$ cat src/rtl/tdm_demux.sv
// TDM receive-side demultiplexer: aligns to the frame-sync marker and rebuilds
// one parallel N_CH-word frame per N_CH serial words, flagging alignment errors.
//
// state | meaning
// HUNT  | searching for a SYNC-qualified word to use as slot 0
// LOCK  | aligned; collecting slot words and checking SYNC position
module tdm_demux #(
   parameter int N_CH = 4,
   parameter int DW   = 8
) (
   input  logic                      CLK,
   input  logic                      RST_N,
   input  logic [DW-1:0]             DIN,
   input  logic                      DIN_VLD,
   input  logic                      SYNC,
   input  logic                      CLR_ERR,
   output logic [N_CH*DW-1:0]        OUT,
   output logic                      OUT_VLD,
   output logic [$clog2(N_CH)-1:0]   SLOT,
   output logic                      LOCKED,
   output logic                      ERR
);

   localparam int SW = $clog2(N_CH);
   localparam logic [SW-1:0] SLOT_LAST = SW'(N_CH - 1);

   typedef enum logic {HUNT, LOCK} state_t;

   state_t              state, state_nxt;
   logic [SW-1:0]       slot, slot_nxt;
   logic [DW-1:0]       sh [0:N_CH-2];
   logic [SW-1:0]       wr_idx;
   logic                sh_wr;
   logic                done;
   logic                err_set;
   logic [N_CH*DW-1:0]  frame;

   always_comb begin
      state_nxt = state;
      slot_nxt  = slot;
      sh_wr     = 1'b0;
      wr_idx    = slot;
      done      = 1'b0;
      err_set   = 1'b0;
      case (state)
         HUNT: begin
            if (DIN_VLD && SYNC) begin
               sh_wr     = 1'b1;
               wr_idx    = '0;
               slot_nxt  = SW'(1);
               state_nxt = LOCK;
            end
         end
         LOCK: begin
            if (DIN_VLD) begin
               if (SYNC) begin
                  // An early SYNC drops the partial frame and restarts at slot 0.
                  err_set  = (slot != '0);
                  sh_wr    = 1'b1;
                  wr_idx   = '0;
                  slot_nxt = SW'(1);
               end else if (slot == '0) begin
                  err_set   = 1'b1;
                  slot_nxt  = '0;
                  state_nxt = HUNT;
               end else if (slot == SLOT_LAST) begin
                  done     = 1'b1;
                  slot_nxt = '0;
               end else begin
                  sh_wr    = 1'b1;
                  slot_nxt = slot + SW'(1);
               end
            end
         end
         default: state_nxt = HUNT;
      endcase
   end

   // Last channel is taken straight from DIN so no shadow is needed for it.
   always_comb begin
      frame = '0;
      for (int k = 0; k < N_CH - 1; k++) begin
         frame[k*DW +: DW] = sh[k];
      end
      frame[(N_CH-1)*DW +: DW] = DIN;
   end

   always_ff @(posedge CLK) begin
      if (!RST_N) begin
         state   <= HUNT;
         slot    <= '0;
         OUT     <= '0;
         OUT_VLD <= 1'b0;
         ERR     <= 1'b0;
         for (int k = 0; k < N_CH - 1; k++) begin
            sh[k] <= '0;
         end
      end else begin
         state   <= state_nxt;
         slot    <= slot_nxt;
         OUT_VLD <= done;
         if (done) begin
            OUT <= frame;
         end
         if (err_set) begin
            ERR <= 1'b1;
         end else if (CLR_ERR) begin
            ERR <= 1'b0;
         end
         for (int k = 0; k < N_CH - 1; k++) begin
            if (sh_wr && wr_idx == SW'(k)) begin
               sh[k] <= DIN;
            end
         end
      end
   end

   assign SLOT   = slot;
   assign LOCKED = (state == LOCK);

endmodule

$ cat config.mk
export PLATFORM = ihp-sg13g2
export DESIGN_NAME = tdm_demux
export DESIGN_NICKNAME = d
export VERILOG_FILES = /design/src/rtl/tdm_demux.sv
export SDC_FILE = /design/constraint.sdc
export NUM_CORES = 1
export LEC_CHECK = 0
export BUFFER_PORTS_ARGS = -buffer_cell sg13g2_buf_2
export CORE_MARGIN = 30
export CORE_UTILIZATION = 57
export DETAILED_ROUTE_END_ITERATION = 16
export PLACE_DENSITY = 0.79
export SYNTH_ARGS = -nofsm -noshare
export SYNTH_HDL_FRONTEND = slang
export SYNTH_SLANG_ARGS = --single-unit
$ cat constraint.sdc
create_clock -name CLK -period 1.14 [get_ports CLK]
set_input_delay 0.057 -clock CLK [delete_from_list [all_inputs] [get_ports CLK]]
set_output_delay 0.057 -clock CLK [all_outputs]
set_load 0.02 [all_outputs]
$ cat ihp-sg13g2_excerpts/config.mk
# Excerpt of ihp-sg13g2/config.mk
# A value set with ?= is a default, which the design's own settings replace.
export DONT_USE_CELLS += \
sg13g2_lgcp_1 \
sg13g2_sighold \
sg13g2_slgcp_1 \
sg13g2_dfrbp_2
export MIN_ROUTING_LAYER    ?= Metal2
export MAX_ROUTING_LAYER    ?= Metal5
$ cat ihp-sg13g2_excerpts/tech.lef
# Excerpt of ihp-sg13g2/lef/sg13g2_tech.lef
LAYER Metal2
  TYPE ROUTING ;
  DIRECTION VERTICAL ;
  PITCH 0.48 ;
  WIDTH 0.20 ;
END Metal2
LAYER Metal3
  TYPE ROUTING ;
  DIRECTION HORIZONTAL ;
  PITCH 0.42 ;
  WIDTH 0.20 ;
END Metal3
LAYER Metal4
  TYPE ROUTING ;
  DIRECTION VERTICAL ;
  PITCH 0.48 ;
  WIDTH 0.20 ;
END Metal4
LAYER Metal5
  TYPE ROUTING ;
  DIRECTION HORIZONTAL ;
  PITCH 0.42 ;
  WIDTH 0.20 ;
END Metal5
# Excerpt of ihp-sg13g2/lef/sg13g2_stdcell.lef
SITE CoreSite
  CLASS CORE ;
  SIZE 0.48 BY 3.78 ;
END CoreSite
$ cat ihp-sg13g2_excerpts/setRC.tcl
# Excerpt of ihp-sg13g2/setRC.tcl
# kohm/um and pF/um, for estimates until the routed wires are extracted.
set_layer_rc -layer Metal2 -resistance 2.53519E-03 -capacitance 1.69121E-04
set_layer_rc -layer Metal3 -resistance 1.54329E-03 -capacitance 1.82832E-04
set_layer_rc -layer Metal4 -resistance 6.31424E-04 -capacitance 1.66454E-04
set_layer_rc -layer Metal5 -resistance 6.84051E-04 -capacitance 8.57431E-05
set_wire_rc -signal -resistance 2.07259E-03 -capacitance 1.73072E-04
set_wire_rc -clock -resistance 2.48603E-03 -capacitance 1.44812E-04
$ cat ihp-sg13g2_excerpts/cells.lib
/* Excerpt of the cell library that the flow read, with its values unchanged. Cells: for some kinds
   of gate, the type with the most instances after synthesis. Some cells of the worst setup path
   after synthesis are included. Delay tables are given for some arcs of that path, cut to the rows
   and columns near its slews and loads. Where several tables fit an arc's edges, the slowest sets
   its delay; tables that set no delay on this path are left out. The other tables are samples, cut
   to their first index points. Other cells, attributes and tables are omitted. */
/* ihp-sg13g2/lib/sg13g2_stdcell_typ_1p20V_25C.lib */
library (sg13g2_stdcell_typ_1p20V_25C) {
  delay_model : table_lookup;
  capacitive_load_unit (1,pf);
  leakage_power_unit : "1pW";
  time_unit : "1ns";
  voltage_unit : "1V";
  nom_temperature : 25;
  nom_voltage : 1.2;
  operating_conditions (sg13g2_stdcell_typ_1p20V_25C) {
    process : 1;
    temperature : 25;
    voltage : 1.2;
  }
  power_lut_template (POWER_7x7ds1) {
    variable_1 : input_transition_time;
    variable_2 : total_output_net_capacitance;
  }
  lu_table_template (TIMING_DELAY_7x7ds1) {
    variable_1 : input_net_transition;
    variable_2 : total_output_net_capacitance;
  }
  power_lut_template (passive_POWER_7x1ds1) {
    variable_1 : input_transition_time;
  }
  cell (sg13g2_a21oi_1) {
    area : 9.072;
    cell_leakage_power : 114.477;
    pin (Y) {
      direction : "output";
      function : "!((A1*A2)+B1)";
      max_capacitance : 0.3;
    }
    pin (A1) {
      direction : "input";
      capacitance : 0.00301392;
    }
    pin (A2) {
      direction : "input";
      capacitance : 0.00304949;
    }
    pin (B1) {
      direction : "input";
      capacitance : 0.00287829;
    }
  }
  cell (sg13g2_buf_4) {
    area : 14.5152;
    pin (X) {
      direction : "output";
      function : "A";
      max_capacitance : 1.2;
      timing () {
        related_pin : "A";
        timing_sense : positive_unate;
        timing_type : combinational;
        cell_rise (TIMING_DELAY_7x7ds1) {
          index_1 ("0.0186, 0.0966");
          index_2 ("0.001, 0.0936");
          values ( \
            "0.0708627, 0.146472", \
            "0.112562, 0.189354" \
          );
        }
      }
    }
    pin (A) {
      direction : "input";
      capacitance : 0.00370215;
    }
  }
  cell (sg13g2_dfrbpq_1) {
    area : 48.9888;
    cell_leakage_power : 510.516;
    pin (Q) {
      direction : "output";
      function : "IQ";
      max_capacitance : 0.3;
      timing () {
        related_pin : "CLK";
        timing_sense : non_unate;
        timing_type : rising_edge;
        cell_rise (TIMING_DELAY_7x7ds1) {
          index_1 ("0.0186, 0.0966, 0.174");
          index_2 ("0.0234, 0.039");
          values ( \
            "0.221556, 0.264872", \
            "0.259702, 0.303134", \
            "0.28525, 0.328671" \
          );
        }
      }
    }
    pin (CLK) {
      direction : "input";
      capacitance : 0.00276968;
      internal_power () {
        rise_power (passive_POWER_7x1ds1) {
          index_1 ("0.0186, 0.0966");
          values ( \
            "0.0110468, 0.0106605" \
          );
        }
      }
    }
    pin (D) {
      direction : "input";
      capacitance : 0.00141962;
    }
    pin (RESET_B) {
      direction : "input";
      capacitance : 0.00508666;
    }
    ff (IQ,IQN) {
      clear : "RESET_B'";
      clocked_on : "CLK";
      next_state : "D";
    }
  }
  cell (sg13g2_mux2_1) {
    area : 18.144;
    pin (X) {
      direction : "output";
      function : "(!S*A0)+(S*A1)";
      max_capacitance : 0.3;
      timing () {
        related_pin : "S";
        timing_sense : negative_unate;
        timing_type : combinational;
        when : "(A0 * !A1)";
        cell_fall (TIMING_DELAY_7x7ds1) {
          index_1 ("0.0186, 0.0966");
          index_2 ("0.001, 0.0234");
          values ( \
            "0.138607, 0.204684", \
            "0.171992, 0.237997" \
          );
        }
      }
    }
    pin (A0) {
      direction : "input";
      capacitance : 0.00278055;
    }
    pin (A1) {
      direction : "input";
      capacitance : 0.00288461;
    }
    pin (S) {
      direction : "input";
      capacitance : 0.00505031;
    }
  }
  cell (sg13g2_nand3b_1) {
    area : 12.7008;
    pin (Y) {
      direction : "output";
      function : "!(!A_N*B*C)";
      max_capacitance : 0.3;
      timing () {
        related_pin : "C";
        timing_sense : negative_unate;
        timing_type : combinational;
        cell_fall (TIMING_DELAY_7x7ds1) {
          index_1 ("0.0186, 0.0966, 0.174");
          index_2 ("0.001, 0.0234, 0.039");
          values ( \
            "0.0602347, 0.196311, 0.289526", \
            "0.0852217, 0.226951, 0.320666", \
            "0.10193, 0.253028, 0.347963" \
          );
        }
      }
    }
    pin (A_N) {
      direction : "input";
      capacitance : 0.00222256;
    }
    pin (B) {
      direction : "input";
      capacitance : 0.00297309;
    }
    pin (C) {
      direction : "input";
      capacitance : 0.00298984;
    }
  }
  cell (sg13g2_o21ai_1) {
    area : 9.072;
    cell_leakage_power : 126.64;
    pin (Y) {
      direction : "output";
      function : "!((A1+A2)*B1)";
      max_capacitance : 0.3;
      timing () {
        related_pin : "A1";
        timing_sense : negative_unate;
        timing_type : combinational;
        cell_rise (TIMING_DELAY_7x7ds1) {
          index_1 ("0.0186, 0.0966");
          index_2 ("0.001, 0.0234");
          values ( \
            "0.0668415, 0.223627", \
            "0.0953483, 0.256032" \
          );
        }
      }
      internal_power () {
        related_pin : "B1";
        rise_power (POWER_7x7ds1) {
          index_1 ("0.0186, 0.0966, 0.174");
          index_2 ("0.001, 0.0234, 0.039");
          values ( \
            "0.00172614, 0.00224959, 0.00224182", \
            "0.00156982, 0.00200902, 0.00204874", \
            "0.00172095, 0.00186158, 0.00200056" \
          );
        }
      }
    }
    pin (A1) {
      direction : "input";
      capacitance : 0.00337155;
    }
    pin (A2) {
      direction : "input";
      capacitance : 0.0033406;
    }
    pin (B1) {
      direction : "input";
      capacitance : 0.00320963;
    }
  }
}
# Word level (Yosys, flattened, before mapping)
# Memory sizes are Yosys's and may differ from the RTL's. A register that Yosys moved wholly into a read port is not among the register bits.
# Cells that the tools add are included.
# totals
ff_bits	37
ram_bits	24
inputBits	13
n_memories	1
# memory_table
name	depth	word_bits	rd	rd_ports_with_merged_regs	write_ports	line	rtl
sh	3	8	3	3	3	31	logic [DW-1:0] sh [0:N_CH-2];
# classes
n_addsub	1
n_eq_ne	5
mux	44
bitwise	4
n_reduce_logical	12
# op_table
operator	count
1-bit 2-to-1 mux	29
8-bit 2-to-1 mux	3
2-bit 2-to-1 mux	8
2-bit case mux with 2 select lines	2
2-bit == test (second input constant)	2
1-bit logical AND	4
2-bit zero test	2
2-bit inequality test (second input constant)	2
1-bit case mux with 2 select lines	2
2-bit nonzero test	2
1-bit zero test	3
1-bit OR	3
2-bit by 1-bit adder with 2-bit output (second input constant)	1
2-bit by 1-bit == test with 1-bit output (second input constant)	1
2-bit AND reduction	1
1-bit NOT	1

# Depth between registers and ports, before layout
# logic_depth
depth_word	11
depth_mapped	6

# Worst setup path after synthesis
# No wires, ideal clock.
# synth_timing
kind	reg-to-reg
from	register state, in the netlist LOCKED
to	memory sh[1][0]
setup_ns	0.122
arrival_time_ns	0.828
required_time_ns	1.018
setup_slack_ns	0.190
path_stages_with_launch	6
period_less_slack_ns	0.950
cell_sequence	dfrbpq_1 nand3b_1 buf_4 o21ai_1 buf_4 mux2_1
# synth_lines
item	line	rtl
start, declared	29	state_t state, state_nxt;
start signal, assigned	99	state <= state_nxt;
end, declared	31	

# Worst setup path after layout
# layout_timing
from	register state, in the netlist LOCKED
to	register OUT[21] (read register of sh)
# layout_between
elab_chain_cells	1
# layout_rtl
item	line	rtl
1-bit 2-to-1 mux	45	case (state)
end, declared	17	output logic [N_CH*DW-1:0] OUT,
# No other way between the ends.
# A chain may end at the register's enable or synchronous reset.

# Cells and area after synthesis, for the excerpt's cell types
# synth_cells_by_type
lib_cell	count	area_um2
dfrbpq_1	61	2988.3
o21ai_1	45	408.2
a21oi_1	38	344.7
mux2_1	23	417.3
buf_4	9	130.6
nand3b_1	2	25.4
types not in the excerpt (16)	127	1210.2
all cells	305	5524.8

# Worst setup path after synthesis, arc by arc
# No wires, ideal clock.
# synth_path_start
kind	reg-to-reg
launch_clock_arrival_ns	0.0000
# synth_path_arcs
lib_cell	arc	edges	input_slew_ns	fanout	load_cap_pF	arc_delay_ns
dfrbpq_1	CLK->Q	rise->rise	0.0000	5	0.0317	0.2354
nand3b_1	C->Y	rise->fall	0.1363	1	0.0036	0.1104
buf_4	A->X	fall->fall	0.0650	5	0.0197	0.0978
o21ai_1	A1->Y	fall->rise	0.0314	1	0.0039	0.0916
buf_4	A->X	rise->rise	0.0786	8	0.0408	0.1358
mux2_1	S->X	rise->fall	0.0586	1	0.0014	0.1570
# synth_path_end
arrival_time_ns	0.8280
required_time_ns	1.0179
setup_slack_ns	0.1898

==> run metrics <==
grt total ovfl=0; Leak Pwr=between 0.15 and 0.2 uW; Via Count=2497; CP startpoint kind=flop; top_reg_cell synth=dfrbpq_1; wire per inst=22.3 um; worst endpoint data arrival time=1240 ps; Clock transition at path regs=about 30 ps; CTS Buffer Depth=2; number of synthesized register bits=between 60 and 70; actual slew at the worst max-slew pin=~340 ps; Final Skew=5.20 ps; CP max stage delay=190 ps; Worst path top cell family by delay=simple AND/OR/NAND/NOR gates; ranking of synthesized cells by area=dfrbpq_1 (54%), or3_1 (7.6%), mux2_1 (7.6%); max_cap viols=0; DR vias/cell=between 5 and 6; Slew Limit Fails=0; Commonest cells post-synth=dfrbpq_1 (61), o21ai_1 (45), a21oi_1 (38), inv_1 (35), or3_1 (33); Crit. End Element=flop; largest net degree at the start of global routing=17; Pwr per Cell Area=between 700 and 800 nW/um^2; Slew headroom=86.6%; Final period util=90.9%; Layout area overhead=24.8%; vias in the first global route=2498; fill count=roughly 420; max-fanout violation count=1; area leader, netlist=dfrbpq_1; Pre-antenna DRT Iters=4; initial core utilization=59.7%; layout cell share with drive strength beyond 1=16.2%; Die Y=158 um; io pins=50; Routed Antenna Nets=0; synth warn=2; failing checks=max-fanout violations; Post-Route WL=10200 um; CTS sink count=61; clk root buf=buf_4; final setup violation count=0; Netlist cell types=22; overall power=4830 uW; first-pass GRT wire length=between 15000 and 20000 um; TNS Setup=0 ps; GRT Util Overall=5.56%; hold crit path type=in -> reg; top-count cell post-synth=dfrbpq_1; Post-Layout Cell Count=457; Final Critical Period=1040 ps; tap cells=0; Detailed Place HPWL=7960 um; placeable core area=9250 um^2; Synth Cell Area=5520 um^2; slowest stage cell, crit path=dfrbpq_1; critical path class=reg -> reg; Peak VDD IR=7.12 mV; top-area cell type share of the netlist area=54.1%; Seq/Total Area, Yosys=54.1%; H-tree depth=4; status=finished with violations; Num CTS Buffers=17; Final #Nets=469; Die ar.=25100 um^2; Syn Area/Cell=18.1 um^2; first-iteration detailed-routing DRC count=103; CTS tree=built; RSZ-0062 raised after global routing=no; # diodes=0; CP required=1340 ps; Peak Freq=between 900 and 1000 MHz; worst skew pair latency=330 ps; setup bufs post-CTS=0; WP buf/inv=2; CP Max Fanout=7; initial antenna violation count=0; dpl cells=433; row count=25; Syn Inst Count=~300; port buffer count=49; DRC Markers=0; CP cell instances=nand3b_1 > buf_2 > buf_1 > or3_1 > a21oi_1; RD Place Congestion=roughly 0.5; Die Span X=158 um; Hold Vio Cnt, Final=0
## stage by stage
stage	util [%]	setup slack, ps	instance area [um^2]	hold slack, ps
after floorplan	-	190	5960	164
after detailed placement	69.4	103	6420	268
after global routing	74.5	16.4	6890	2.52
after CTS	74.5	80.2	6890	0.577
final	74.5	103	6890	6.03
after global placement	69.4	171	6420	256
## final timing paths
kind / startpoint / endpoint / slack [ps] / cells past startpoint
worst max-delay path: LOCKED / OUT[21] / 100 / 5
worst min-delay path: DIN[1] / sh[0][1] / 6 / 4
worst max register to register: LOCKED / OUT[21] / 100 / 5
worst min register to register: ERR / ERR / 300 / 2
## tightest hold or removal path, delay by kind of cell
kind,cells,cell delay [ps]
buf+inv,2,120
mux,1,100
simple gates,1,30
## repair_timing
action	4_1_cts	5_1_grt
hold buffers	4	0
gates resized for setup	0	1
endpoints found under the setup margin	0	4
hold endpoints to repair	4	0
## per-layer routing
layer	vias to the layer above	routed length (um)	global-route usage, %
Metal3	48	4370	8.42
Metal2	1114	5540	14.5
Metal4	0	263	0
Metal1	1335	-	-
Metal5	-	0	0
## report_power, final
part | switching [uW] | total [uW] | internal (uW)
logic | 133 | 220 | 87.4
registers | 12.0 | 2960 | 2950
clock network | 586 | 1650 | 1060
## final cells by class
class	instances	area, um^2	area share [%]
inverter	35	191	2.76
sequential	61	2990	43.3
timing repair buffer	101	882	12.8
clock buffer	17	392	5.68
multi-input combinational	179	1980	28.8
tie	61	443	6.42
clock inverter	3	16.3	0.237
## registers in the layout, indices dropped and copies added (netlist names)
register,flops
ERR,1
SLOT,2
sh,24
LOCKED,1
OUT_VLD,1
OUT,32
## layout by cell type, fill, tap and decap left out, types with 4 or more instances in the layout
master,synthesis,routed
buf_8,4,16
dlygate4sd3_1,0,4
mux2_1,23,23
buf_1,8,41
tiehi,1,61
dfrbpq_1,61,61
nor2_1,7,7
nand4_1,16,16
or3_1,33,33
nand2_1,4,4
a21oi_1,38,38
buf_2,8,54
inv_1,35,38
o21ai_1,45,45
## kinds of logic (layout without fill, tap and decap cells)
logic type	count (synthesis)	count (layout)	share of synthesized area, %
muxes	23	23	7.55
AOI/OAI and AO/OA	85	85	14.1
DFF	61	61	54.1
xor gates and xnor gates	1	1	0.263
and+or+nand+nor	70	70	14.0
buffers and inverters	64	156	9.89
other	1	61	0.131
(Power assumes the default switching activity.)
